This design was run with modified .lib files in place of the original ASAP7 PDK's. Gate delays, capacitances and power were changed (see the excerpt below), so these are not the results of the original ASAP7. The PDK's .lef, .gds and wire RC files are unchanged.

<file path="src/rtl/bmp_read_ctrl_pkg.sv">
// Shared constants and state encoding for the BMP read controller.
// Header byte offsets, the "BM" signature and the 24-bit colour depth code.
package bmp_pkg;

    localparam logic [4:0]  HDR_BYTES  = 5'd30;
    localparam logic [4:0]  OFF_SIG    = 5'd0;
    localparam logic [4:0]  OFF_DOFF   = 5'd10;
    localparam logic [4:0]  OFF_WIDTH  = 5'd18;
    localparam logic [4:0]  OFF_HEIGHT = 5'd22;
    localparam logic [4:0]  OFF_BPP    = 5'd28;

    localparam logic [15:0] SIGNATURE  = 16'h4D42;  // 'B' at byte 0, 'M' at byte 1
    localparam logic [15:0] BPP_24     = 16'd24;

    typedef enum logic [2:0] {
        IDLE, HDR, CHECK, FETCH, PRESENT, PAD, DONE, ERR
    } state_t;

endpackage

</file>
<file path="src/rtl/bmp_read_ctrl_hdr.sv">
// Header field capture: takes (byte index, byte) pairs of the first 30 file
// bytes and assembles the little-endian fields into registers.
module bmp_hdr_parser
    import bmp_pkg::*;
(
    input  logic        clk,
    input  logic        rst,
    input  logic        byte_vld_i,
    input  logic [4:0]  byte_idx_i,
    input  logic [7:0]  byte_i,
    output logic [15:0] sig_o,
    output logic [31:0] doff_o,
    output logic [31:0] width_o,
    output logic [31:0] height_o,
    output logic [15:0] bpp_o
);
    logic [15:0] sig_q, bpp_q;
    logic [31:0] doff_q, width_q, height_q;
    logic [4:0]  rel_sig, rel_doff, rel_w, rel_h, rel_bpp;

    // Offset relative to each field base; upper bits zero means "inside".
    assign rel_sig  = byte_idx_i - OFF_SIG;
    assign rel_doff = byte_idx_i - OFF_DOFF;
    assign rel_w    = byte_idx_i - OFF_WIDTH;
    assign rel_h    = byte_idx_i - OFF_HEIGHT;
    assign rel_bpp  = byte_idx_i - OFF_BPP;

    // NOTE: sequential state uses non-blocking assignments so every register
    // samples pre-edge values regardless of statement order.
    always_ff @(posedge clk) begin
        if (rst) begin
            sig_q    <= '0;
            doff_q   <= '0;
            width_q  <= '0;
            height_q <= '0;
            bpp_q    <= '0;
        end else if (byte_vld_i) begin
            if (rel_sig[4:1] == 4'd0)  sig_q[{rel_sig[0], 3'b000} +: 8]       <= byte_i;
            if (rel_doff[4:2] == 3'd0) doff_q[{rel_doff[1:0], 3'b000} +: 8]  <= byte_i;
            if (rel_w[4:2] == 3'd0)    width_q[{rel_w[1:0], 3'b000} +: 8]    <= byte_i;
            if (rel_h[4:2] == 3'd0)    height_q[{rel_h[1:0], 3'b000} +: 8]   <= byte_i;
            if (rel_bpp[4:1] == 4'd0)  bpp_q[{rel_bpp[0], 3'b000} +: 8]      <= byte_i;
        end
    end

    assign sig_o    = sig_q;
    assign doff_o   = doff_q;
    assign width_o  = width_q;
    assign height_o = height_q;
    assign bpp_o    = bpp_q;
endmodule

</file>
<file path="src/rtl/bmp_read_ctrl.sv">
// 24-bit BMP reader: parses the header, validates it, then streams pixels
// bottom-up with a valid/ready handshake, skipping row padding.
module bmp_read_ctrl
    import bmp_pkg::*;
#(
    parameter int ADDR_W = 20,
    parameter int DIM_W  = 16
) (
    input  logic              clk,
    input  logic              rst,
    input  logic              start,
    output logic              mem_rd,
    output logic [ADDR_W-1:0] mem_addr,
    input  logic [7:0]        mem_rdata,
    output logic              pix_valid,
    input  logic              pix_ready,
    output logic [23:0]       pix_data,
    output logic [DIM_W-1:0]  pix_x,
    output logic [DIM_W-1:0]  pix_y,
    output logic [DIM_W-1:0]  img_width,
    output logic [DIM_W-1:0]  img_height,
    output logic              busy,
    output logic              done,
    output logic              err
);
    state_t            state_q, state_d;
    logic [4:0]        cnt_q, idx_q;
    logic              rd_vld_q;
    logic [ADDR_W-1:0] ptr_q;
    logic [1:0]        pad_q;
    logic [23:0]       pix_q;
    logic [DIM_W-1:0]  x_q, y_q, w_q, h_q;

    logic [15:0] hdr_sig, hdr_bpp;
    logic [31:0] hdr_doff, hdr_width, hdr_height;
    logic        hdr_ok, row_end;

    bmp_hdr_parser u_hdr (
        .clk        (clk),
        .rst        (rst),
        .byte_vld_i (rd_vld_q && state_q == HDR),
        .byte_idx_i (idx_q),
        .byte_i     (mem_rdata),
        .sig_o      (hdr_sig),
        .doff_o     (hdr_doff),
        .width_o    (hdr_width),
        .height_o   (hdr_height),
        .bpp_o      (hdr_bpp)
    );

    always_ff @(posedge clk) begin
        if (rst) state_q <= IDLE;
        else     state_q <= state_d;
    end

    // NOTE: every output of this block gets a default first, so no path can
    // leave a value unassigned and infer a latch.
    always_comb begin
        hdr_ok = (hdr_sig == SIGNATURE) && (hdr_bpp == BPP_24) &&
                 (hdr_width != 32'd0) && (hdr_height != 32'd0) &&
                 ((hdr_width >> DIM_W) == 32'd0) && ((hdr_height >> DIM_W) == 32'd0);
        row_end   = (x_q == w_q - DIM_W'(1));
        state_d   = state_q;
        mem_rd    = 1'b0;
        pix_valid = 1'b0;
        busy      = 1'b0;
        done      = 1'b0;
        err       = 1'b0;
        case (state_q)
            IDLE:    if (start) state_d = HDR;
            HDR: begin
                busy   = 1'b1;
                mem_rd = (cnt_q < HDR_BYTES);
                if (rd_vld_q && idx_q == HDR_BYTES - 5'd1) state_d = CHECK;
            end
            CHECK: begin
                busy    = 1'b1;
                state_d = hdr_ok ? FETCH : ERR;
            end
            FETCH: begin
                busy   = 1'b1;
                mem_rd = (cnt_q < 5'd3);
                if (rd_vld_q && idx_q == 5'd2) state_d = PRESENT;
            end
            PRESENT: begin
                busy      = 1'b1;
                pix_valid = 1'b1;
                if (pix_ready) begin
                    if (!row_end)             state_d = FETCH;
                    else if (y_q == '0)       state_d = DONE;
                    else if (pad_q != 2'd0)   state_d = PAD;
                    else                      state_d = FETCH;
                end
            end
            PAD: begin
                busy    = 1'b1;
                state_d = FETCH;
            end
            DONE: begin
                done = 1'b1;
                if (start) state_d = HDR;
            end
            ERR: begin
                err = 1'b1;
                if (start) state_d = HDR;
            end
            default: state_d = IDLE;
        endcase
    end

    always_ff @(posedge clk) begin
        if (rst) begin
            cnt_q    <= '0;
            idx_q    <= '0;
            rd_vld_q <= 1'b0;
            ptr_q    <= '0;
            pad_q    <= '0;
            pix_q    <= '0;
            x_q      <= '0;
            y_q      <= '0;
            w_q      <= '0;
            h_q      <= '0;
        end else begin
            // Read data returns one cycle later; remember which byte it is.
            rd_vld_q <= mem_rd;
            idx_q    <= cnt_q;
            if (mem_rd) begin
                cnt_q <= cnt_q + 5'd1;
                ptr_q <= ptr_q + ADDR_W'(1);
            end
            case (state_q)
                IDLE, DONE, ERR: if (start) begin
                    cnt_q <= '0;
                    ptr_q <= '0;
                    w_q   <= '0;
                    h_q   <= '0;
                end
                CHECK: begin
                    cnt_q <= '0;
                    ptr_q <= ADDR_W'(hdr_doff);
                    // (4 - 3w mod 4) mod 4 reduces to w mod 4.
                    pad_q <= hdr_width[1:0];
                    x_q   <= '0;
                    y_q   <= DIM_W'(hdr_height) - DIM_W'(1);
                    if (hdr_ok) begin
                        w_q <= DIM_W'(hdr_width);
                        h_q <= DIM_W'(hdr_height);
                    end
                end
                FETCH: if (rd_vld_q) pix_q[{idx_q[1:0], 3'b000} +: 8] <= mem_rdata;
                PRESENT: if (pix_ready) begin
                    cnt_q <= '0;
                    if (!row_end) begin
                        x_q <= x_q + DIM_W'(1);
                    end else if (y_q != '0) begin
                        x_q <= '0;
                        y_q <= y_q - DIM_W'(1);
                    end
                end
                PAD: ptr_q <= ptr_q + ADDR_W'(pad_q);
                default: ;
            endcase
        end
    end

    assign mem_addr   = ptr_q;
    assign pix_data   = pix_q;
    assign pix_x      = x_q;
    assign pix_y      = y_q;
    assign img_width  = w_q;
    assign img_height = h_q;
endmodule

</file>
<file path="config.mk">
export PLATFORM = asap7
export DESIGN_NAME = bmp_read_ctrl
export DESIGN_NICKNAME = d
export VERILOG_FILES = /design/src/rtl/bmp_read_ctrl_pkg.sv /design/src/rtl/bmp_read_ctrl_hdr.sv /design/src/rtl/bmp_read_ctrl.sv
export SDC_FILE = /design/constraint.sdc
export NUM_CORES = 1
export LEC_CHECK = 0
export BC_NLDM_LIB_FILES = /design/modified/asap7sc7p5t_AO_RVT_FF_nldm_211120.lib /design/modified/asap7sc7p5t_INVBUF_RVT_FF_nldm_220122.lib /design/modified/asap7sc7p5t_OA_RVT_FF_nldm_211120.lib /design/modified/asap7sc7p5t_SIMPLE_RVT_FF_nldm_211120.lib /design/modified/asap7sc7p5t_SEQ_RVT_FF_nldm_220123.lib
export BUFFER_PORTS_ARGS = -buffer_cell BUFx4_ASAP7_75t_R
export CAP_MARGIN = 40
export CELL_PAD_IN_SITES_DETAIL_PLACEMENT = 0
export CELL_PAD_IN_SITES_GLOBAL_PLACEMENT = 1
export CORE_MARGIN = 1
export CORE_UTILIZATION = 30
export CORNER = BC
export CTS_BUF_LIST = BUFx8_ASAP7_75t_R
export CTS_CLUSTER_SIZE = 20
export DETAILED_ROUTE_END_ITERATION = 12
export PLACE_DENSITY = 0.56
export SYNTH_ARGS = -nofsm -noshare
export SYNTH_HDL_FRONTEND = slang
export SYNTH_SLANG_ARGS = --single-unit
</file>
<file path="constraint.sdc">
# times in ps, capacitances in fF
create_clock -name clk -period 455 [get_ports clk]
set_input_delay 0 -clock clk [delete_from_list [all_inputs] [get_ports clk]]
set_output_delay 0 -clock clk [all_outputs]
set_load 1 [all_outputs]
</file>
<file path="asap7_excerpts/config.mk">
# Some lines of asap7/config.mk
# A value set with ?= is a default, which the design's own settings replace.
export DONT_USE_CELLS          = *x1p*_ASAP7* *xp*_ASAP7*
export DONT_USE_CELLS          += SDF* ICG*
export IO_PLACER_H             ?= M4
export IO_PLACER_V             ?= M5
export MIN_ROUTING_LAYER       ?= M2
export MIN_CLK_ROUTING_LAYER   ?= M4
export MAX_ROUTING_LAYER       ?= M7
</file>
<file path="asap7_excerpts/tech.lef">
# Some lines of asap7/lef/asap7_tech_1x_201209.lef
LAYER M2
  TYPE ROUTING ;
  DIRECTION HORIZONTAL ;
  WIDTH 0.018 ;
  PITCH 0.045 0.036 ;
END M2
LAYER M3
  TYPE ROUTING ;
  DIRECTION VERTICAL ;
  PITCH 0.036 ;
  WIDTH 0.018 ;
END M3
LAYER M4
  TYPE ROUTING ;
  DIRECTION HORIZONTAL ;
  PITCH 0.048 ;
  WIDTH 0.024 ;
END M4
LAYER M5
  TYPE ROUTING ;
  DIRECTION VERTICAL ;
  PITCH 0.048 ;
  WIDTH 0.024 ;
END M5
LAYER M6
  TYPE ROUTING ;
  DIRECTION HORIZONTAL ;
  PITCH 0.064 ;
  WIDTH 0.032 ;
END M6
LAYER M7
  TYPE ROUTING ;
  DIRECTION VERTICAL ;
  PITCH 0.064 ;
  WIDTH 0.032 ;
  TYPE ROUTING ;
  DIRECTION VERTICAL ;
END M7
# Some lines of asap7/lef/asap7sc7p5t_28_R_1x_220121a.lef
SITE asap7sc7p5t
  CLASS CORE ;
  SIZE 0.054 BY 0.270 ;
END asap7sc7p5t
</file>
<file path="asap7_excerpts/setRC.tcl">
# Some lines of asap7/setRC.tcl
# Resistance in kohm and capacitance in fF, per um of wire. Final timing uses extracted values instead.
set_layer_rc -layer M2 -resistance 4.62311E-02 -capacitance 1.84542E-01
set_layer_rc -layer M3 -resistance 3.63251E-02 -capacitance 1.53955E-01
set_layer_rc -layer M4 -resistance 2.03083E-02 -capacitance 1.89434E-01
set_layer_rc -layer M5 -resistance 1.93005E-02 -capacitance 1.71593E-01
set_layer_rc -layer M6 -resistance 1.18619E-02 -capacitance 1.76146E-01
set_layer_rc -layer M7 -resistance 1.25311E-02 -capacitance 1.47030E-01
set_wire_rc -signal -resistance 3.23151E-02 -capacitance 1.73323E-01
set_wire_rc -clock -resistance 5.13971E-02 -capacitance 1.44549E-01
</file>
<file path="asap7_excerpts/modified/cells.lib">
/* modified .lib (not the original values) */
/* Excerpt of the modified library that the flow read. Cells: for some kinds of gate, the type with
   the most total area after synthesis of run 1. Some cells of the worst setup path after layout of
   run 1 are included. Some of that path's arcs have their delay table, with only the index points
   near the path's slews and loads. Of an arc's conditions, only those that set its delay on the
   path are kept. The other tables are samples, cut to their first index points. All files have the
   units and conditions of the first. Other cells, attributes and tables are omitted. */
/* /design/modified/asap7sc7p5t_AO_RVT_FF_nldm_211120.lib (modified) */
library (asap7sc7p5t_AO_RVT_FF_nldm_211120) {
  delay_model : table_lookup;
  capacitive_load_unit (1,ff);
  leakage_power_unit : "1pW";
  time_unit : "1ps";
  voltage_unit : "1V";
  input_threshold_pct_fall : 50;
  input_threshold_pct_rise : 50;
  nom_voltage : 0.77;
  output_threshold_pct_fall : 50;
  output_threshold_pct_rise : 50;
  slew_lower_threshold_pct_fall : 10;
  slew_lower_threshold_pct_rise : 10;
  slew_upper_threshold_pct_fall : 90;
  slew_upper_threshold_pct_rise : 90;
  lu_table_template (delay_template_7x7_x1) {
    variable_1 : input_net_transition;
    variable_2 : total_output_net_capacitance;
  }
  cell (AO21x1_ASAP7_75t_R) {
    area : 0.08748;
    leakage_power () {
      value : 60.6912;
    }
    pin (Y) {
      direction : output;
      function : "(A1 * A2) + (B)";
      max_capacitance : 46.08;
      timing () {
        related_pin : "A2";
        timing_sense : positive_unate;
        timing_type : combinational;
        cell_rise (delay_template_7x7_x1) {
          index_1 ("10, 20, 40, 80");
          index_2 ("11.52, 23.04");
          values ( \
            "45.5311, 77.5128", \
            "47.8512, 79.8286", \
            "51.017, 83.0006", \
            "54.9521, 87.2849" \
          );
        }
      }
    }
    pin (A1) {
      direction : input;
      capacitance : 0.514607;
      rise_capacitance : 0.514607;
      fall_capacitance : 0.507626;
    }
    pin (A2) {
      direction : input;
      capacitance : 0.526364;
      rise_capacitance : 0.526364;
      fall_capacitance : 0.526221;
    }
    pin (B) {
      direction : input;
      capacitance : 0.526604;
      rise_capacitance : 0.520259;
      fall_capacitance : 0.526604;
    }
  }
}
/* /design/modified/asap7sc7p5t_INVBUF_RVT_FF_nldm_220122.lib (modified) */
library (asap7sc7p5t_INVBUF_RVT_FF_nldm_211120) {
  lu_table_template (delay_template_7x7_x1) {
    variable_1 : input_net_transition;
    variable_2 : total_output_net_capacitance;
  }
  cell (BUFx2_ASAP7_75t_R) {
    area : 0.0729;
    leakage_power () {
      value : 97.416;
    }
    pin (Y) {
      direction : output;
      function : "A";
      max_capacitance : 92.16;
      timing () {
        related_pin : "A";
        timing_sense : positive_unate;
        timing_type : combinational;
        cell_rise (delay_template_7x7_x1) {
          index_1 ("5, 10");
          index_2 ("1.44, 2.88, 5.76");
          values ( \
            "19.2495, 22.7187, 28.8704", \
            "21.5625, 25.0228, 31.1782" \
          );
        }
      }
    }
    pin (A) {
      direction : input;
      capacitance : 0.55396;
      rise_capacitance : 0.55396;
      fall_capacitance : 0.553638;
    }
  }
  cell (INVx1_ASAP7_75t_R) {
    area : 0.04374;
    leakage_power () {
      value : 38.8133;
    }
    pin (Y) {
      direction : output;
      function : "!A";
      max_capacitance : 46.08;
      timing () {
        related_pin : "A";
        timing_sense : negative_unate;
        timing_type : combinational;
        cell_rise (delay_template_7x7_x1) {
          index_1 ("5, 10");
          index_2 ("0.72, 1.44, 2.88");
          values ( \
            "5.19954, 7.1766, 11.048", \
            "6.6792, 8.86013, 12.7141" \
          );
        }
      }
    }
    pin (A) {
      direction : input;
      capacitance : 0.711065;
      rise_capacitance : 0.711025;
      fall_capacitance : 0.711065;
    }
  }
}
/* /design/modified/asap7sc7p5t_OA_RVT_FF_nldm_211120.lib (modified) */
library (asap7sc7p5t_OA_RVT_FF_nldm_211120) {
  lu_table_template (delay_template_7x7_x1) {
    variable_1 : input_net_transition;
    variable_2 : total_output_net_capacitance;
  }
  power_lut_template (power_template_7x7_x1) {
    variable_1 : input_transition_time;
    variable_2 : total_output_net_capacitance;
  }
  cell (OA211x2_ASAP7_75t_R) {
    area : 0.11664;
    leakage_power () {
      value : 148.325;
    }
    pin (Y) {
      direction : output;
      function : "(A1 * B * C) + (A2 * B * C)";
      max_capacitance : 92.16;
      internal_power () {
        related_pin : "C";
        when : "(!A1 * A2 * B)";
        rise_power (power_template_7x7_x1) {
          index_1 ("5, 10");
          index_2 ("1.44, 2.88");
          values ( \
            "0.195916, 0.201037", \
            "0.194099, 0.199047" \
          );
        }
      }
    }
    pin (A1) {
      direction : input;
      capacitance : 0.508696;
      rise_capacitance : 0.504441;
      fall_capacitance : 0.508696;
    }
    pin (A2) {
      direction : input;
      capacitance : 0.536194;
      rise_capacitance : 0.535863;
      fall_capacitance : 0.536194;
    }
    pin (B) {
      direction : input;
      capacitance : 0.410796;
      rise_capacitance : 0.410796;
      fall_capacitance : 0.404474;
    }
    pin (C) {
      direction : input;
      capacitance : 0.420425;
      rise_capacitance : 0.420425;
      fall_capacitance : 0.412793;
    }
  }
  cell (OAI21x1_ASAP7_75t_R) {
    area : 0.11664;
    pin (Y) {
      direction : output;
      function : "(!A1 * !A2) + (!B)";
      max_capacitance : 46.08;
      timing () {
        related_pin : "A2";
        timing_sense : negative_unate;
        timing_type : combinational;
        cell_rise (delay_template_7x7_x1) {
          index_1 ("20, 40");
          index_2 ("0.72, 1.44");
          values ( \
            "12.5343, 15.1014", \
            "15.6581, 18.7929" \
          );
        }
      }
    }
    pin (A1) {
      direction : input;
      capacitance : 1.16486;
      rise_capacitance : 1.16486;
      fall_capacitance : 1.15142;
    }
    pin (A2) {
      direction : input;
      capacitance : 1.01418;
      rise_capacitance : 1.01295;
      fall_capacitance : 1.01418;
    }
    pin (B) {
      direction : input;
      capacitance : 1.29616;
      rise_capacitance : 1.29557;
      fall_capacitance : 1.29616;
    }
  }
}
/* /design/modified/asap7sc7p5t_SIMPLE_RVT_FF_nldm_211120.lib (modified) */
library (asap7sc7p5t_SIMPLE_RVT_FF_nldm_250407) {
  lu_table_template (delay_template_7x7) {
    variable_1 : input_net_transition;
    variable_2 : total_output_net_capacitance;
  }
  power_lut_template (power_template_7x7) {
    variable_1 : input_transition_time;
    variable_2 : total_output_net_capacitance;
  }
  cell (AND2x2_ASAP7_75t_R) {
    area : 0.08748;
    cell_leakage_power : 106.926;
    leakage_power () {
      value : 106.926;
    }
    pin (Y) {
      direction : output;
      function : "(A * B)";
      max_capacitance : 92.16;
    }
    pin (A) {
      direction : input;
      capacitance : 0.520285;
      rise_capacitance : 0.520285;
      fall_capacitance : 0.509897;
    }
    pin (B) {
      direction : input;
      capacitance : 0.53085;
      rise_capacitance : 0.530048;
      fall_capacitance : 0.53085;
    }
  }
  cell (AND5x1_ASAP7_75t_R) {
    area : 0.11664;
    pin (Y) {
      direction : output;
      function : "(A * B * C * D * E)";
      max_capacitance : 368.64;
      timing () {
        related_pin : "A";
        timing_sense : positive_unate;
        timing_type : combinational;
        cell_rise (delay_template_7x7) {
          index_1 ("10, 20, 40");
          index_2 ("5.76, 11.52");
          values ( \
            "47.0123, 65.7999", \
            "49.9866, 68.7925", \
            "55.0253, 73.8915" \
          );
        }
      }
    }
    pin (A) {
      direction : input;
      capacitance : 0.520519;
      rise_capacitance : 0.518801;
      fall_capacitance : 0.520519;
    }
    pin (B) {
      direction : input;
      capacitance : 0.479356;
      rise_capacitance : 0.479356;
      fall_capacitance : 0.470035;
    }
    pin (C) {
      direction : input;
      capacitance : 0.478056;
      rise_capacitance : 0.478056;
      fall_capacitance : 0.467905;
    }
    pin (D) {
      direction : input;
      capacitance : 0.47776;
      rise_capacitance : 0.47776;
      fall_capacitance : 0.467052;
    }
    pin (E) {
      direction : input;
      capacitance : 0.515573;
      rise_capacitance : 0.515573;
      fall_capacitance : 0.504065;
    }
  }
  cell (FAx1_ASAP7_75t_R) {
    area : 0.20412;
    cell_leakage_power : 91.6209;
    leakage_power () {
      value : 91.6209;
    }
    pin (CON) {
      direction : output;
      function : "(!A * !B) + (!A * !CI) + (!B * !CI)";
      max_capacitance : 46.08;
      timing () {
        related_pin : "A";
        timing_sense : negative_unate;
        timing_type : combinational;
        cell_rise (delay_template_7x7) {
          index_1 ("5, 10, 20");
          index_2 ("0.72, 1.44, 2.88");
          values ( \
            "19.805, 25.1347, 35.6768", \
            "21.7146, 27.0621, 37.6356", \
            "25.2077, 30.555, 41.1551" \
          );
        }
      }
    }
    pin (SN) {
      direction : output;
      function : "(A * B * !CI) + (A * !B * CI) + (!A * B * CI) + (!A * !B * !CI)";
      max_capacitance : 46.08;
    }
    pin (A) {
      direction : input;
      capacitance : 1.53246;
      rise_capacitance : 1.53246;
      fall_capacitance : 1.53105;
    }
    pin (B) {
      direction : input;
      capacitance : 1.68148;
      rise_capacitance : 1.67903;
      fall_capacitance : 1.68148;
    }
    pin (CI) {
      direction : input;
      capacitance : 1.23847;
      rise_capacitance : 1.23678;
      fall_capacitance : 1.23847;
    }
  }
  cell (NAND2x1_ASAP7_75t_R) {
    area : 0.08748;
    cell_leakage_power : 81.0553;
    leakage_power () {
      value : 81.0553;
    }
    pin (Y) {
      direction : output;
      function : "(!A) + (!B)";
      max_capacitance : 46.08;
      timing () {
        related_pin : "A";
        timing_sense : negative_unate;
        timing_type : combinational;
        cell_rise (delay_template_7x7) {
          index_1 ("5, 10");
          index_2 ("0.72, 1.44, 2.88");
          values ( \
            "10.7794, 13.5625, 18.9725", \
            "13.0576, 15.8574, 21.3043" \
          );
        }
      }
      internal_power () {
        related_pin : "B";
        rise_power (power_template_7x7) {
          index_1 ("5, 10");
          index_2 ("0.72, 1.44");
          values ( \
            "0.32115, 0.351121", \
            "0.292908, 0.318911" \
          );
        }
      }
    }
    pin (A) {
      direction : input;
      capacitance : 1.10056;
      rise_capacitance : 1.10056;
      fall_capacitance : 1.06622;
    }
    pin (B) {
      direction : input;
      capacitance : 1.10216;
      rise_capacitance : 1.10052;
      fall_capacitance : 1.10216;
    }
  }
  cell (NOR2x1_ASAP7_75t_R) {
    area : 0.08748;
    cell_leakage_power : 49.084;
    leakage_power () {
      value : 49.084;
    }
    pin (Y) {
      direction : output;
      function : "(!A * !B)";
      max_capacitance : 46.08;
    }
    pin (A) {
      direction : input;
      capacitance : 0.871552;
      rise_capacitance : 0.8422;
      fall_capacitance : 0.871552;
    }
    pin (B) {
      direction : input;
      capacitance : 0.883352;
      rise_capacitance : 0.883352;
      fall_capacitance : 0.881784;
    }
  }
  cell (NOR3x1_ASAP7_75t_R) {
    area : 0.16038;
    pin (Y) {
      direction : output;
      function : "(!A * !B * !C)";
      max_capacitance : 46.08;
      timing () {
        related_pin : "C";
        timing_sense : negative_unate;
        timing_type : combinational;
        cell_rise (delay_template_7x7) {
          index_1 ("10, 20, 40");
          index_2 ("0.72, 1.44");
          values ( \
            "9.65213, 11.56", \
            "11.1338, 13.2404", \
            "13.0117, 15.4077" \
          );
        }
      }
    }
    pin (A) {
      direction : input;
      capacitance : 1.14818;
      rise_capacitance : 1.14818;
      fall_capacitance : 1.14442;
    }
    pin (B) {
      direction : input;
      capacitance : 1.11719;
      rise_capacitance : 1.07778;
      fall_capacitance : 1.11719;
    }
    pin (C) {
      direction : input;
      capacitance : 1.08576;
      rise_capacitance : 1.04206;
      fall_capacitance : 1.08576;
    }
  }
  cell (OR3x1_ASAP7_75t_R) {
    area : 0.08748;
    cell_leakage_power : 92.4645;
    leakage_power () {
      value : 92.4645;
    }
    pin (Y) {
      direction : output;
      function : "(A) + (B) + (C)";
      max_capacitance : 46.08;
      timing () {
        related_pin : "A";
        timing_sense : positive_unate;
        timing_type : combinational;
        cell_rise (delay_template_7x7) {
          index_1 ("5, 10");
          index_2 ("0.72, 1.44, 2.88");
          values ( \
            "9.78582, 11.8248, 15.6465", \
            "11.1644, 13.2059, 17.0349" \
          );
        }
      }
    }
    pin (A) {
      direction : input;
      capacitance : 0.627547;
      rise_capacitance : 0.627547;
      fall_capacitance : 0.626368;
    }
    pin (B) {
      direction : input;
      capacitance : 0.58866;
      rise_capacitance : 0.577402;
      fall_capacitance : 0.58866;
    }
    pin (C) {
      direction : input;
      capacitance : 0.620417;
      rise_capacitance : 0.607836;
      fall_capacitance : 0.620417;
    }
  }
  cell (XNOR2x2_ASAP7_75t_R) {
    area : 0.16038;
    cell_leakage_power : 97.25;
    leakage_power () {
      value : 97.25;
    }
    pin (Y) {
      direction : output;
      function : "(A * B) + (!A * !B)";
      max_capacitance : 92.16;
      timing () {
        related_pin : "B";
        timing_sense : negative_unate;
        timing_type : combinational;
        when : "!A";
        cell_fall (delay_template_7x7) {
          index_1 ("20, 40, 80");
          index_2 ("1.44, 2.88");
          values ( \
            "49.8067, 54.4703", \
            "54.5639, 59.1847", \
            "61.2232, 65.8091" \
          );
        }
      }
    }
    pin (A) {
      direction : input;
      capacitance : 1.11471;
      rise_capacitance : 1.1081;
      fall_capacitance : 1.11471;
    }
    pin (B) {
      direction : input;
      capacitance : 1.04477;
      rise_capacitance : 1.04477;
      fall_capacitance : 0.945764;
    }
  }
}
/* /design/modified/asap7sc7p5t_SEQ_RVT_FF_nldm_220123.lib (modified) */
library (asap7sc7p5t_SEQ_RVT_FF_nldm_220123) {
  lu_table_template (delay_template_7x7) {
    variable_1 : input_net_transition;
    variable_2 : total_output_net_capacitance;
  }
  power_lut_template (passive_power_template_7x1) {
    variable_1 : input_transition_time;
  }
  cell (DFFHQNx1_ASAP7_75t_R) {
    area : 0.2916;
    leakage_power () {
      value : 177.824;
    }
    pin (QN) {
      direction : output;
      function : "IQN";
      max_capacitance : 46.08;
      timing () {
        related_pin : "CLK";
        timing_sense : non_unate;
        timing_type : rising_edge;
        cell_rise (delay_template_7x7) {
          index_1 ("5, 10, 20, 40");
          index_2 ("1.44, 2.88, 5.76");
          values ( \
            "48.9538, 56.1434, 68.1773", \
            "50.9775, 58.1753, 70.2363", \
            "54.417, 61.6053, 73.6412", \
            "59.3167, 66.5025, 78.537" \
          );
        }
      }
    }
    pin (CLK) {
      direction : input;
      capacitance : 0.50635;
      rise_capacitance : 0.501926;
      fall_capacitance : 0.50635;
      internal_power () {
        when : "(!D * !QN)";
        fall_power (passive_power_template_7x1) {
          index_1 ("5, 10, 20");
          values ( \
            "0.481759, 0.47787, 0.474409" \
          );
        }
      }
    }
    pin (D) {
      direction : input;
      capacitance : 0.602709;
      rise_capacitance : 0.602709;
      fall_capacitance : 0.600678;
    }
    ff (IQN,IQNN) {
      clocked_on : "CLK";
      next_state : "!D";
    }
  }
}
</file>
The following results are with the modified .lib, not the original.
# Yosys cells after proc, flatten, opt, wreduce, memory -nomap -nowiden
# Index checks and enable logic that the tools add are counted.
word_totals:
  in_bits: 12
  rom_bits: 0
  mem_bits_rw: 0
  out_inout_bits: 113
  memories: 0
  word_cells: 142
  ff_bits: 252
  latchBits: 0
classes:
  multipliers: 0
  shifts: 12
  div_mod_pow: 0
  order_cmp: 2
  n_reduce_logical: 35
  mux: 40
  addsub: 17
  n_eq_ne: 20
  n_bitwise: 0
op_table:
  columns: ["cell", "count"]
  rows:
  - ["$mux W16", 9]
  - ["$pmux W16 S2", 4]
  - ["$bwmux W32", 3]
  - ["$shift A8 B7 Y32 const A", 3]
  - ["$shiftx A8 B7 Y32", 3]
  - ["$logic_not A32 Y1", 2]
  - ["$reduce_bool A32 Y1", 2]
  - ["$pmux W20 S3", 1]
  - ["$sub A16 B1 Y16 const B", 3]
  - ["$mux W20", 2]
  - ["$bwmux W16", 2]
  - ["$shift A8 B6 Y16 const A", 2]
  - ["$shiftx A8 B6 Y16", 2]
  - ["$neg A5 Y7", 4]
  - ["$bwmux W24", 1]
  - ["$mux W3", 8]
  - ["$shift A8 B7 Y24 const A", 1]
  - ["$shiftx A8 B7 Y24", 1]
  - ["$add A20 B1 Y20 const B", 1]
  - ["$add A20 B2 Y20", 1]
  - ["$pmux W3 S6", 1]
  - ["$add A16 B1 Y16 const B", 1]
  - ["$eq A16 B15 Y1 const B", 1]
  - ["$eq A16 B16 Y1", 1]
  - ["other kinds (30)", 67]

# Longest topological paths before layout
# Gate-level depths: netlist of run 1.
logic_depth:
  ltp_word: 8
  depth_mapped: 12
  depth_no_buf: 10

# Hierarchy
# Synthesis of run 1 repeated with hierarchy kept, for this count alone.
hier_totals:
  cells_unflattened: 1616
  hier_area_um2: 200.606
by_module_without_submodules:
  columns: ["module", "instances", "area_per_inst_um2", "cells_each", "seq_area_each_um2"]
  rows:
  - ["bmp_read_ctrl", 1, 118.973, 1000, 36.158]
  - ["bmp_hdr_parser", 1, 81.633, 616, 37.325]

# Worst setup path before layout of run 1
# Ideal clock, no wire load.
synth_timing:
  path_kind: "reg-to-reg"
  start: "reg ptr_q[0] (netlist: mem_addr[0])"
  end: "reg ptr_q[19] (netlist: mem_addr[19])"
  arrival_time_ps: 366.4
  synth_period_minus_slack_ps: 382.0
  path_stages_with_launch: 13
  setup_slack_ps: 73.0
  path_buffers: 2
  required_time_ps: 439.4
  setup_time_ps: 15.6
  cell_sequence: "DFFHQNx1 BUFx2 OR2x2 FAx1 INVx1 OR5x1 OR4x1 OR2x2 BUFx2 OR3x1 XNOR2x2 OA222x2 NOR2x1"
synth_via:
  elab_chain_len: 4
  word_cells_on_any_way: 5
  classes_between: "add/sub: 2; mux: 3"
synth_rtl:
  columns: ["element", "line", "rtl"]
  rows:
  - ["start, declared", "bmp_read_ctrl.sv:29", "logic [ADDR_W-1:0] ptr_q;"]
  - ["start signal, assigned", "bmp_read_ctrl.sv:129", "ptr_q <= ptr_q + ADDR_W'(1);"]
  - ["start signal, assigned", "bmp_read_ctrl.sv:140", "ptr_q <= ADDR_W'(hdr_doff);"]
  - ["start signal, assigned", "bmp_read_ctrl.sv:160", "PAD: ptr_q <= ptr_q + ADDR_W'(pad_q);"]
  - ["$add A20 B1 Y20", "bmp_read_ctrl.sv:129", null]
  - ["$mux W20", "bmp_read_ctrl.sv:127", "if (mem_rd) begin"]
  - ["$mux W20", "bmp_read_ctrl.sv:132", "IDLE, DONE, ERR: if (start) begin"]
  - ["$pmux W20 S3 (*)", "bmp_read_ctrl.sv:131", "case (state_q)"]
# Every way passes the cells marked *; elsewhere a longest branch is shown, timed or not.
# A chain may end at the register's enable or synchronous reset.

# Final worst setup path of run 1
layout_timing:
  start: "reg w_q[2] (netlist: img_width[2])"
  end: "reg x_q[14] (netlist: pix_x[14])"
layout_via:
  elab_chain_len: 5
  word_cells_on_any_way: 7
  classes_between: "add/sub: 1; eq/ne: 2; mux: 3; reduce/logical: 1"
layout_rtl:
  columns: ["element", "line", "rtl"]
  rows:
  - ["start, declared", "bmp_read_ctrl.sv:32", "logic [DIM_W-1:0] x_q, y_q, w_q, h_q;"]
  - ["start signal, assigned", "bmp_read_ctrl.sv:146", "w_q <= DIM_W'(hdr_width);"]
  - ["$sub A16 B1 Y16 (*)", "bmp_read_ctrl.sv:62", "row_end = (x_q == w_q - DIM_W'(1));"]
  - ["$eq A16 B16 Y1 (*)", "bmp_read_ctrl.sv:62", null]
  - ["$mux W16", "bmp_read_ctrl.sv:153", "if (!row_end) begin"]
  - ["$mux W16", "bmp_read_ctrl.sv:151", "PRESENT: if (pix_ready) begin"]
  - ["$pmux W16 S2", "bmp_read_ctrl.sv:131", null]
  - ["end signal, assigned", "bmp_read_ctrl.sv:154", "x_q <= x_q + DIM_W'(1);"]
  - ["end, declared", "bmp_read_ctrl.sv:32", null]
# Every way passes the cells marked *; elsewhere a longest branch is shown, timed or not. The select of a mux whose other input is x is not followed.

# Use of the excerpt's cells after synthesis of run 1
synth_cells_by_type:
  columns: ["lib_cell", "count", "total_area_um2"]
  rows:
  - ["DFFHQNx1", 240, 69.984]
  - ["OA211x2", 144, 16.796]
  - ["NAND2x1", 184, 16.096]
  - ["BUFx2", 110, 8.019]
  - ["OR3x1", 89, 7.786]
  - ["INVx1", 142, 6.211]
  - ["XNOR2x2", 37, 5.934]
  - ["NOR2x1", 60, 5.249]
  - ["AO21x1", 54, 4.724]
  - ["AND2x2", 45, 3.937]
  - ["AND5x1", 22, 2.566]
  - ["OAI21x1", 22, 2.566]
  - ["NOR3x1", 6, 0.962]
  - ["FAx1", 1, 0.204]
  - ["types not in the excerpt (29)", 285, 33.782]
  - ["all cells", 1441, 184.816]

# Slew, load and delay along the final worst setup path of run 1
# Loads are pin plus wire capacitance. Wire resistance can move a delay away from a plain table lookup.
layout_path_start:
  path_kind: "reg-to-reg"
  launch_clk_at_ps: 102.0
layout_path_arcs:
  columns: ["lib_cell", "pins", "edges", "wire_delay_in_ps", "input_transition_ps", "fanout", "load_fF", "cell_delay_ps", "out_arrival_ps"]
  rows:
  - ["DFFHQNx1", "CLK to QN", "rise to rise", 0.0, 17.2, 5, 4.64, 67.8, 169.7]
  - ["AND4x2", "C to Y", "rise to rise", 0.5, 49.2, 12, 10.65, 55.6, 225.8]
  - ["XNOR2x2", "B to Y", "rise to fall", 1.5, 50.5, 1, 1.18, 55.4, 282.8]
  - ["NOR3x1", "C to Y", "fall to rise", 0.1, 15.3, 1, 0.67, 10.3, 293.2]
  - ["OA222x2", "A1 to Y", "rise to rise", 0.0, 16.7, 3, 2.33, 34.1, 327.3]
  - ["AND5x1", "A to Y", "rise to rise", 0.2, 16.5, 2, 1.96, 36.4, 364.0]
  - ["AO21x1", "A2 to Y", "rise to rise", 0.3, 22.7, 15, 19.23, 65.5, 429.8]
  - ["AOI22x1", "A2 to Y", "rise to fall", 9.3, 135.6, 1, 1.22, 20.9, 460.0]
  - ["OAI21x1", "A2 to Y", "fall to rise", 0.1, 32.7, 1, 0.64, 14.2, 474.3]
layout_path_end:
  arrival_time_ps: 474.4
  required_time_ps: 540.6
  setup_slack_ps: 66.3

The following results are with the modified .lib, not the original.
==> results.md, run 1 <==
* Status: finished clean
* Depth of the critical timing path with buffers and inverters included at 8
* Worst setup slack after layout at around 66 ps
* Actual transition at the worst max-transition pin at 190 ps
* N_diodes at 0
* Main flop type after synthesis: DFFHQNx1_ASAP7_75t_R
* Share of final-layout standard cells stronger than drive strength 1 at 0.348
* Drt pass-1 iters at 4
* Global Route M4 Usage at 0.0142
* DR DRC count at 0
* Leak at 155 nW
* Vert. Die Dim at between 20 and 30 um
* Floorplan die area at slightly above 700 um2
* Main area contributors after synthesis: DFFHQNx1_ASAP7_75t_R (38%), OA211x2_ASAP7_75t_R (9.1%), NAND2x1_ASAP7_75t_R (8.7%), BUFx2_ASAP7_75t_R (4.3%), OR3x1_ASAP7_75t_R (4.2%)
* Async set or reset register ratio after synthesis at 0
* Number of max-capacitance violations reported at 0
* Routability cong. at between 0.5 and 0.6
* Final antenna-violating net count at 0
* Final Hold Slack at 9.54 ps
* Unrepaired setup endpoints after global routing: no
* I/O pin total at 125
* Setup crit start kind: register
* Pre-CTS setup slack at 65.7 ps
* Area of the mapped netlist at 185 um2
* Number of cell instances on the worst register-to-register path at 8
* Endpoint of the worst setup timing path: pix_x[14]
* Detailed Place HPWL at 3.13 mm
* Tot GR Track Use at 0.0761
* Number of port buffers at 124
* Post-synthesis cell type count at between 40 and 50
* Yosys top cell area share at 0.379
* Sequential cell area fraction in the yosys report at 0.379
* Layout net count at 1,533
* Number of sinks driven by the clock tree at 240
* Total area of multi-input combinational cells at ~100 um2
* Initial Utilization at 0.303
* Global-route wire length before repair at approximately 7.1 mm
* Worst-path cell with the longest stage delay: DFFHQNx1_ASAP7_75t_R
* Area added between synthesis and finish at 10.6%
* Worst min-delay path category: in -> reg
* Worst slew margin relative to its limit at 0.407
* Number of fill cells at 2,869
* Dominant cell type by area after synthesis: DFFHQNx1_ASAP7_75t_R
* Path type of the worst setup path: reg -> reg
* Critical path data arrival time at 474 ps
* Core area at 609 um2
* Endpoint of the most critical register-to-register path: pix_x[14]
* 1st-iter DRT viols at between 300 and 400
* Number of vias after detailed routing at 13,400
* Die extent in x at 26.8 um
* Final worst path period need at approximately 400 ps
* Layer with the highest usage: M2
* Internal reg-to-reg setup slack at 66 ps
* Data required time of the critical path at 541 ps
* Gate family responsible for the most delay along the worst path: compound AO/OA/AOI/OAI gates
* Maximum fanout along the worst path at 15
* GR M3 Demand/Resource at 0.149
* Largest stage delay on the critical path at 68 ps
* Count of mapped cells out of synthesis at about 1,400
* Skew final at 6.84 ps
* Yosys warning count at 1
* # placed instances at between 1,500 and 2,000
* Average vias per placed instance at 7.78
* Final setup violation count at 0
* Launch point of the worst path: img_width[2]
* Overflow left after global routing at 0
* Number of H-tree branching levels at 1
* Achievable clock frequency at 2570 MHz
* R2r startpoint: img_width[2]
* Post-Syn Area per Cell at approximately 0.13 um2
* Portion of the clock cycle consumed by the worst path in the final layout at 0.854
* Number of clock buffers inserted by TritonCTS at 31
* Worst-path cell chain: AND4x2 -> XNOR2x2 -> NOR3x1 -> OA222x2 -> AND5x1 -> AO21x1 -> AOI22x1 -> OAI21x1
* Overall routed net length at 4.71 mm
* Count of pins over their slew limit at 0
* Routed length per instance at 2.74 um
* Buffer and inverter count on the worst path at 0
* Buffer depth of the longest clock path at 3
* M2 track demand over resource in global routing at 0.193
* Critical path endpoint category: register
* Clock tree from TritonCTS: built
* Number of nets in the synthesized netlist at 1,454
* Cell Pwr Density at ~10,000 nW/um2
* Root cell of the clock tree: BUFx8_ASAP7_75t_R
* FF+latch area at between 60 and 70 um2
* Number of endpoints with negative hold slack in the final report at 0
* Non-filler instance count after layout at between 1,500 and 2,000
* Placement row count at 91
* IR drop worst, VDD at between 3 and 4 mV
* Synthesized flop and latch total at 240
* Setup TNS Final at 0 ps
* Number of global-route vias before repair at 12,100
* Latest clock arrival within the worst-skew pair at slightly above 100 ps
* Clock-pin slew on the worst setup and hold paths at 17 ps
* Maximum number of pins on one net before global-route repair at 65
## cell type report
cell class                 instances  area share
timing repair buffer             168      0.0810
sequential                       240       0.342
clock buffer                      37      0.0317
clock inverter                    17     0.00428
tap                              182      0.0260
inverter                         142      0.0305
multi-input combinational        937       0.484
## cell usage after synthesis (all sizes together), types with 23 or more instances
master	number
DFFHQN	240
NAND2	184
OA211	144
INV	142
BUF	122
OR3	90
NOR2	61
AO21	54
AND2	45
AND3	39
AOI21	39
XNOR2	37
AND4	31
OA21	27
OR2	26
AND5	23
## worst min path at each step
| stage | start | end | depth (start not counted) |
|---|---|---|---|
| 5_1_grt | mem_rdata[7] | u_hdr.doff_o[15] | 4 |
| 3_5_place_dp | pix_x[4] | pix_x[4] | 1 |
| 2_1_floorplan | mem_rdata[0] | u_hdr.bpp_o[0] | 1 |
| 6_report | mem_rdata[7] | u_hdr.doff_o[15] | 4 |
| 4_1_cts | mem_rdata[7] | u_hdr.doff_o[15] | 4 |
| 3_3_place_gp | pix_x[4] | pix_x[4] | 1 |
## metal layers
metal,share of wire,vias to the layer above,routed length [um]
M4,0.057,122,268
M3,0.47,602,2220
M5,0.024,0,113
M2,0.45,7512,2110
M7,0,-,0
M6,0,0,0
M1,-,5176,-
## kinds of logic after synthesis
| group | share of synthesized area |
|---|---|
| AO/OA/AOI/OAI | 0.224 |
| XOR/XNOR | 0.0425 |
| buffers and inverters | 0.0858 |
| AND/OR/NAND/NOR | 0.268 |
| adder cells (fa/ha/maj) | 0.00110 |
| flip-flops | 0.379 |
## metrics by stage
step	total power, W	utilization	instance area, um2
finish	0.00208	0.336	204
global placement	0.00146	0.320	195
CTS	0.00210	0.336	204
floorplan	0.00133	-	185
global route	0.00217	0.336	204
detailed placement	0.00146	0.320	195
## cells in the final DEF (no fill, tap or decap), types with 21 or more instances in the layout
master	n
DFFHQNx1_ASAP7_75t_R	240
NAND2x1_ASAP7_75t_R	184
INVx1_ASAP7_75t_R	152
OA211x2_ASAP7_75t_R	144
BUFx4_ASAP7_75t_R	124
OR3x1_ASAP7_75t_R	89
NOR2x1_ASAP7_75t_R	60
AO21x1_ASAP7_75t_R	54
AND2x2_ASAP7_75t_R	45
AOI21x1_ASAP7_75t_R	39
AND3x1_ASAP7_75t_R	39
XNOR2x2_ASAP7_75t_R	37
BUFx8_ASAP7_75t_R	37
BUFx2_ASAP7_75t_R	28
AND4x1_ASAP7_75t_R	27
OA21x2_ASAP7_75t_R	27
OR2x2_ASAP7_75t_R	26
AND5x1_ASAP7_75t_R	22
OAI21x1_ASAP7_75t_R	22
OR4x1_ASAP7_75t_R	21
## tightest hold or removal path: stages
cell and delay, ps:
BUFx2_ASAP7_75t_R 15, BUFx4_ASAP7_75t_R 27, BUFx2_ASAP7_75t_R 47, OA211x2_ASAP7_75t_R 38
## report_power, final
| group | switching (W) | internal (W) |
|---|---|---|
| combinational | 0.000483 | 0.000336 |
| clock | 0.000299 | 0.000339 |
| sequential | 0.0000539 | 0.000572 |
## registers in the layout (all words and copies together), names as in the netlist, 20 cells and up
name,cells
u_hdr.height_o,32
u_hdr.doff_o,20
pix_data,24
mem_addr,20
u_hdr.width_o,32
## timing repair
action / in CTS / in global routing
hold buffers: 28 / 0
resized for setup: 0 / 0
setup buffers: 0 / 0
endpoints found under the hold margin: 192 / 0
Note: power is estimated with default switching activity, not from simulation.
==> inputs of run 2 (changes only) <==
==> constraint.sdc (replaced) <==
# times in ps, capacitances in fF
create_clock -name clk -period 450 [get_ports clk]
set_input_delay 0 -clock clk [delete_from_list [all_inputs] [get_ports clk]]
set_output_delay 0 -clock clk [all_outputs]
set_load 1 [all_outputs]
The following results are with the modified .lib, not the original.
==> run 2 against run 1 <==
Compared with the run above: sequential share of layout area down 0.090 points; largest power group unchanged; utilization up 0.088 points; maximum frequency down 5.7%; die area unchanged; via count down 0.89%; total power up 2.1%; sequential power up 2%; critical endpoint is now pix_y[13]; largest cell class unchanged; non-clock buffer count up 4; final cell count up 0.41%; flip-flop and latch count unchanged.
==> results.md, run 2 (synthesis gave the netlist of run 1 again) <==
* Status: finished clean (unchanged)
* Data required time of the critical path at 540 ps (was 541 ps)
* Number of max-capacitance violations reported at 0 (unchanged)
* Placement row count at 91 (unchanged)
* Critical path endpoint category: register (unchanged)
* Maximum fanout along the worst path at 19 (was 15)
* Tot GR Track Use at 0.0760 (was 0.0761)
* Initial Utilization at 0.303 (unchanged)
* Worst setup slack after layout at 37.8 ps (was 66.3 ps)
* Area added between synthesis and finish at 10.9% (was 10.6%)
* Leak at 155 nW (about the same)
* Placement-stage cell area at 195 um2 (about the same)
* Unrepaired setup endpoints after global routing: no (unchanged)
* Clock tree from TritonCTS: built (unchanged)
* IR drop worst, VDD at 2.95 mV (was 3.16 mV)
* Number of endpoints with negative hold slack in the final report at 0 (unchanged)
* Global-route wire length before repair at 7.05 mm (was 7.06 mm)
* Maximum number of pins on one net before global-route repair at 57 (was 65)
* Clock-pin slew on the worst setup and hold paths at 18 ps (was 17 ps)
* N_diodes at 0 (unchanged)
* Number of H-tree branching levels at 1 (unchanged)
* Root cell of the clock tree: BUFx8_ASAP7_75t_R (unchanged)
* Post-route cell area at 205 um2 (was 204 um2)
* Number of clock buffers inserted by TritonCTS at 31 (unchanged)
* Routed length per instance at 2.72 um (was 2.74 um)
* Final antenna-violating net count at 0 (unchanged)
* Non-filler instance count after layout at 1,730 (was 1,723)
* Detailed-routing wirelength on M2 at 2.12 mm (was 2.11 mm)
* Number of port buffers at 124 (unchanged)
* Overflow left after global routing at 0 (unchanged)
* I/O pin total at 125 (unchanged)
* Final worst path period need at 412 ps (was 389 ps)
* Portion of the clock cycle consumed by the worst path in the final layout at 0.916 (was 0.854)
* Overall routed net length at 4.70 mm (was 4.71 mm)
* Achievable clock frequency at 2430 MHz (was 2570 MHz)
* Actual transition at the worst max-transition pin at 186 ps (was 190 ps)
* HP Start: mem_rdata[4] (was mem_rdata[7])
* Total area of multi-input combinational cells at 99.0 um2 (unchanged)
* Average vias per placed instance at 7.68 (was 7.78)
* Detailed Place HPWL at 3.11 mm (was 3.13 mm)
* Share of final-layout standard cells stronger than drive strength 1 at 0.351 (was 0.348)
* Setup TNS Final at 0 ps (unchanged)
* M3 wire length at 2.24 mm (was 2.22 mm)
* Amount of wire on M4 after detailed routing at 237 um (was 268 um)
* Drt pass-1 iters at 4 (unchanged)
* Worst min-delay path category: in -> reg (unchanged)
* Most frequent cells in the layout: DFFHQNx1_ASAP7_75t_R (240), NAND2x1_ASAP7_75t_R (184), INVx1_ASAP7_75t_R (151), OA211x2_ASAP7_75t_R (144), BUFx4_ASAP7_75t_R (124) (was DFFHQNx1_ASAP7_75t_R (240), NAND2x1_ASAP7_75t_R (184), INVx1_ASAP7_75t_R (152), OA211x2_ASAP7_75t_R (144), BUFx4_ASAP7_75t_R (124))
* Critical path data arrival time at 502 ps (was 474 ps)
* Die extent in x at 26.8 um (unchanged)
* 1st-iter DRT viols at 229 (was 306)
* Number of sinks driven by the clock tree at 240 (unchanged)
* Core area at 609 um2 (unchanged)
* Skew final at 8.13 ps (was 6.84 ps)
* Hold Buf Count CTS at 31 (was 28)
* Floorplan die area at 719 um2 (unchanged)
* Latest clock arrival within the worst-skew pair at 105 ps (was 103 ps)
* FF+latch area at 70.0 um2 (unchanged)
* Count of pins over their slew limit at 0 (unchanged)
* Most common cell after layout, fill and taps aside: DFFHQNx1_ASAP7_75t_R (unchanged)
* Launch point of the worst path: state_q[2] (was img_width[2])
* Final Hold Slack at 4.60 ps (was 9.54 ps)
* Routability cong. at 0.544 (was 0.552)
* Vert. Die Dim at 26.8 um (unchanged)
* DR DRC count at 0 (unchanged)
* Post CTS Setup Buffer Count at 0 (unchanged)
* Number of vias after detailed routing at 13,300 (was 13,400)
* Cell Pwr Density at 10,400 nW/um2 (was 10,200 nW/um2)
* Pre-CTS setup slack at 40.8 ps (was 65.7 ps)
* Setup crit start kind: register (unchanged)
* # placed instances at 1,642 (was 1,641)
* Final setup violation count at 0 (unchanged)
* Worst slew margin relative to its limit at 0.419 (was 0.407)
* Number of fill cells at 2,911 (was 2,869)
* Buffer depth of the longest clock path at 3 (unchanged)
* Number of gates resized after cts at 0 (unchanged)
* Number of global-route vias before repair at 12,100 (about the same)
* Layout net count at 1,537 (was 1,533)
* Path type of the worst setup path: reg -> reg (unchanged)
* R2r startpoint: state_q[2] (was img_width[2])
-- run 2: cell types whose count changed in the layout (fill, tap and decap cells not counted) --
cell	delta
BUFx3_ASAP7_75t_R	+4
INVx4_ASAP7_75t_R	-1
BUFx2_ASAP7_75t_R	+3
INVx1_ASAP7_75t_R	-1
INVx5_ASAP7_75t_R	+3
INVx2_ASAP7_75t_R	+1
BUFx6f_ASAP7_75t_R	-3
BUFx8_ASAP7_75t_R	+1
-- run 2: report_power, final --
part / switching, W / internal [W]
Clock: 0.000315 / 0.000356
Sequential: 0.0000580 / 0.000578
Combinational: 0.000481 / 0.000338
Total: 0.000853 / 0.00127
-- run 2: routing by layer --
metal / global-route usage / part of all wire / up-vias
M7: 0 / 0 / -
M6: 0 / 0 / 0
M5: 0.0127 / 0.022 / 0
M4: 0.0148 / 0.050 / 123
M3: 0.151 / 0.48 / 501
M2: 0.190 / 0.45 / 7483
M1: - / - / 5186
-- run 2: path summary, 6_finish.rpt --
check / cells after the start / slack (ps) / to
worst min register to register: 1 / 52 / pix_x[4]
worst max register to register: 9 / 38 / pix_y[13]
worst max-delay path: 9 / 38 / pix_y[13]
worst min-delay path: 4 / 5 / u_hdr.bpp_o[4]
-- run 2: area by class of cell --
cell class | instances | area share
Clock buffer | 38 | 0.0324
Clock inverter | 19 | 0.00541
Inverter | 142 | 0.0304
Multi-Input combinational cell | 937 | 0.483
Sequential cell | 240 | 0.341
Tap cell | 182 | 0.0259
Timing Repair Buffer | 172 | 0.0815
-- run 2: per-stage QoR --
step	utilization	total power, W
6_report	0.337	0.00213
5_1_grt	0.337	0.00221
4_1_cts	0.337	0.00215
3_5_place_dp	0.320	0.00147
3_3_place_gp	0.320	0.00147
2_1_floorplan	-	0.00135
-- run 2: critical path, cell delays in order (launching register included) --
cell                  delay (ps)
DFFHQNx1_ASAP7_75t_R          74
INVx1_ASAP7_75t_R             54
NAND2x1_ASAP7_75t_R           44
INVx1_ASAP7_75t_R             38
AO21x1_ASAP7_75t_R            32
OA211x2_ASAP7_75t_R           50
AND4x1_ASAP7_75t_R            26
XNOR2x2_ASAP7_75t_R           37
OA21x2_ASAP7_75t_R            19
OA21x2_ASAP7_75t_R            18
==> inputs of run 3 (changes only) <==
--- a/config.mk
+++ b/config.mk
@@ -10,7 +10,7 @@
 export CAP_MARGIN = 40
 export CELL_PAD_IN_SITES_DETAIL_PLACEMENT = 0
 export CELL_PAD_IN_SITES_GLOBAL_PLACEMENT = 1
-export CORE_MARGIN = 1
+export CORE_MARGIN = 2.5
 export CORE_UTILIZATION = 30
 export CORNER = BC
 export CTS_BUF_LIST = BUFx8_ASAP7_75t_R
The following results are with the modified .lib, not the original.
==> run 3 against run 2 <==
Compared with the run above: maximum frequency grew 6.1%; sequential power is essentially flat; final cell count shrank 0.40%; largest power group unchanged; first-iteration DRC count grew 48%; via count grew 0.82%; highest routed layer unchanged; total power grew 0.34%; register-to-register slack gained 24 ps; count of clock-buffer cells in the layout grew 2.
==> results.md, run 3 (synthesis gave the netlist of run 1 again) <==
* Placement row count at 91 (unchanged)
* Detailed-routing wirelength on M2 at 2.13 mm (was 2.12 mm)
* Number of vias after detailed routing at 13,400 (was 13,300)
* Setup crit start kind: register (unchanged)
* Root cell of the clock tree: BUFx8_ASAP7_75t_R (unchanged)
* Endpoint of the most critical register-to-register path: pix_y[13] (unchanged)
* Setup TNS Final at 0 ps (unchanged)
* Detailed Place HPWL at 3.30 mm (was 3.11 mm)
* Worst-path cell with the longest stage delay: DFFHQNx1_ASAP7_75t_R (unchanged)
* Vert. Die Dim at 29.8 um (was 26.8 um)
* Routed length per instance at 2.83 um (was 2.72 um)
* Most Frequent Cell on Critical Path: OA21x2_ASAP7_75t_R
* Number of clock buffers inserted by TritonCTS at 31 (unchanged)
* Critical path data arrival time at 480 ps (was 502 ps)
* Non-filler instance count after layout at 1,723 (was 1,730)
* Buffer and inverter count on the worst path at 1 (was 2)
* Number of max-capacitance violations reported at 0 (unchanged)
* Launch point of the worst path: state_q[1] (was state_q[2])
* Overflow left after global routing at 0 (unchanged)
* N_diodes at 0 (unchanged)
* Relative contribution of sequential cells to total power at 0.298 (was 0.299)
* Maximum number of pins on one net before global-route repair at 69 (was 57)
* Total internal power at 0.00129 W (was 0.00127 W)
* Latest clock arrival within the worst-skew pair at 107 ps (was 105 ps)
* Maximum fanout along the worst path at 13 (was 19)
* Initial Utilization at 0.304 (was 0.303)
* Buffer depth of the longest clock path at 3 (unchanged)
* Switch share at 0.397 (was 0.401)
* Clock tree from TritonCTS: built (unchanged)
* Final worst path period need at 388 ps (was 412 ps)
* Share of total power in combinational logic at 0.385 (about the same)
* Gate family responsible for the most delay along the worst path: compound AO/OA/AOI/OAI gates (unchanged)
* Leak at 155 nW (about the same)
* Most frequent cells in the layout: DFFHQNx1_ASAP7_75t_R (240), NAND2x1_ASAP7_75t_R (184), INVx1_ASAP7_75t_R (153), OA211x2_ASAP7_75t_R (144), BUFx4_ASAP7_75t_R (124) (was DFFHQNx1_ASAP7_75t_R (240), NAND2x1_ASAP7_75t_R (184), INVx1_ASAP7_75t_R (151), OA211x2_ASAP7_75t_R (144), BUFx4_ASAP7_75t_R (124))
* 1st-iter DRT viols at 339 (was 229)
* R2r startpoint: state_q[1] (was state_q[2])
* Largest stage delay on the critical path at 79 ps (was 74 ps)
* Number of port buffers at 124 (unchanged)
* Depth of the critical timing path with buffers and inverters included at 9 (unchanged)
* Routability cong. at 0.541 (was 0.544)
* Achievable clock frequency at 2570 MHz (was 2430 MHz)
* Top Layer Used: M5 (unchanged)
* I/O pin total at 125 (unchanged)
* Data required time of the critical path at 541 ps (was 540 ps)
* Clock-pin slew on the worst setup and hold paths at 18 ps (about the same)
* Skew final at 10.9 ps (was 8.13 ps)
* Status: finished clean (unchanged)
* IR drop worst, VDD at 2.85 mV (was 2.95 mV)
* Floorplan die area at 889 um2 (was 719 um2)
* M3 wire length at 2.29 mm (was 2.24 mm)
* Die extent in x at 29.8 um (was 26.8 um)
* Most common cell after layout, fill and taps aside: DFFHQNx1_ASAP7_75t_R (unchanged)
* Worst min-delay path category: in -> reg (unchanged)
* Actual transition at the worst max-transition pin at 152 ps (was 186 ps)
* Area added between synthesis and finish at 10.8% (was 10.9%)
* Unrepaired setup endpoints after global routing: no (unchanged)
* Number of cell instances on the worst register-to-register path at 9 (unchanged)
* NetSw at 0.000846 W (was 0.000853 W)
* Proportion of power drawn by the clock network at 0.317 (was 0.316)
* Final Hold Slack at 4.01 ps (was 4.60 ps)
* Final antenna-violating net count at 0 (unchanged)
* Path type of the worst setup path: reg -> reg (unchanged)
* Number of H-tree branching levels at 1 (unchanged)
* # placed instances at 1,640 (was 1,642)
* Cell Pwr Density at 10,400 nW/um2 (about the same)
* Tot GR Track Use at 0.0632 (was 0.0760)
* Final setup violation count at 0 (unchanged)
* Average vias per placed instance at 7.78 (was 7.68)
* Share of final-layout standard cells stronger than drive strength 1 at 0.347 (was 0.351)
* Number of sinks driven by the clock tree at 240 (unchanged)
* Portion of the clock cycle consumed by the worst path in the final layout at 0.863 (was 0.916)
* Global-route wire length before repair at 7.24 mm (was 7.05 mm)
* Layout net count at 1,531 (was 1,537)
* Drt pass-1 iters at 4 (unchanged)
* Overall routed net length at 4.88 mm (was 4.70 mm)
* DR DRC count at 0 (unchanged)
* Count of pins over their slew limit at 0 (unchanged)
* Number of endpoints with negative hold slack in the final report at 0 (unchanged)
* Number of fill cells at 2,930 (was 2,911)
* Endpoint of the worst setup timing path: pix_y[13] (unchanged)
* Core area at 608 um2 (was 609 um2)
* Internal reg-to-reg setup slack at 62 ps (was 38 ps)
* Worst-path cell chain: AND2x2 -> NAND2x1 -> INVx1 -> AO21x1 -> OA211x2 -> AND4x1 -> XNOR2x2 -> OA21x2 -> OA21x2 (was INVx1 -> NAND2x1 -> INVx1 -> AO21x1 -> OA211x2 -> AND4x1 -> XNOR2x2 -> OA21x2 -> OA21x2)
* Worst slew margin relative to its limit at 0.526 (was 0.419)
* Number of global-route vias before repair at 12,100 (about the same)
* Number of gates resized after cts at 0 (unchanged)
* Amount of wire on M4 after detailed routing at 323 um (was 237 um)
* Critical path endpoint category: register (unchanged)
[run 3: cell types whose count changed in the layout (fill, tap and decap cells not counted)]
cell                 change
BUFx2_ASAP7_75t_R        -4
BUFx3_ASAP7_75t_R        -3
INVx2_ASAP7_75t_R        -3
BUFx8_ASAP7_75t_R        +2
INVx1_ASAP7_75t_R        +2
INVx5_ASAP7_75t_R        -2
BUFx16f_ASAP7_75t_R      +1
[run 3: final cells by class]
type	count	area (um2)	area share
Inverter	142	6.23	0.0304
Tap cell	182	5.31	0.0259
Multi-Input combinational cell	937	99.0	0.483
Sequential cell	240	70.0	0.342
Clock inverter	16	0.816	0.00399
Clock buffer	40	7.00	0.0342
Timing Repair Buffer	166	16.5	0.0804
[run 3: worst min path at each step]
| stage | start | to | slack (ps) | cells past startpoint |
|---|---|---|---|---|
| floorplan | mem_rdata[0] | u_hdr.bpp_o[0] | 12 | 1 |
| global placement | rst | img_height[2] | 44 | 2 |
| detailed placement | rst | img_height[2] | 44 | 2 |
| CTS | start | state_q[2] | 0.4 | 8 |
| global route | rst | idx_q[3] | 2 | 5 |
| finish | rst | idx_q[3] | 4 | 5 |
[run 3: worst min-delay path, cell delays in order]
cell and delay (ps):
BUFx2_ASAP7_75t_R 15, BUFx2_ASAP7_75t_R 19, BUFx4_ASAP7_75t_R 30, BUFx3_ASAP7_75t_R 43, NOR2x1_ASAP7_75t_R 13
[run 3: power by group through the flow]
stage	registers, W	logic (W)	clock network (W)
floorplan	0.000638	0.000711	0
global route	0.000638	0.000869	0.000715
finish	0.000635	0.000821	0.000677
CTS	0.000635	0.000830	0.000690
global placement	0.000656	0.000822	0
detailed placement	0.000655	0.000822	0
[run 3: per-layer routing]
metal,track usage,vias to the layer above
M1,-,5173
M3,0.125,589
M4,0.0146,115
M6,0,0
M5,0.0116,0
M2,0.155,7525
M7,0,-
[run 3: per-stage QoR]
| stage | setup slack, ps | utilization | power, W | area [um2] |
|---|---|---|---|---|
| finish | 61.5 | 0.337 | 0.00213 | 205 |
| detailed placement | 59.1 | 0.321 | 0.00148 | 195 |
| global route | 45.8 | 0.337 | 0.00222 | 205 |
| floorplan | 68.0 | - | 0.00135 | 185 |
| global placement | 63.9 | 0.320 | 0.00148 | 195 |
| CTS | 64.7 | 0.337 | 0.00215 | 205 |
[run 3: repair_timing]
action                    4_1_cts  5_1_grt
hold buffers                   27        0
setup buffers                   0        0
hold endpoints to repair      206        0
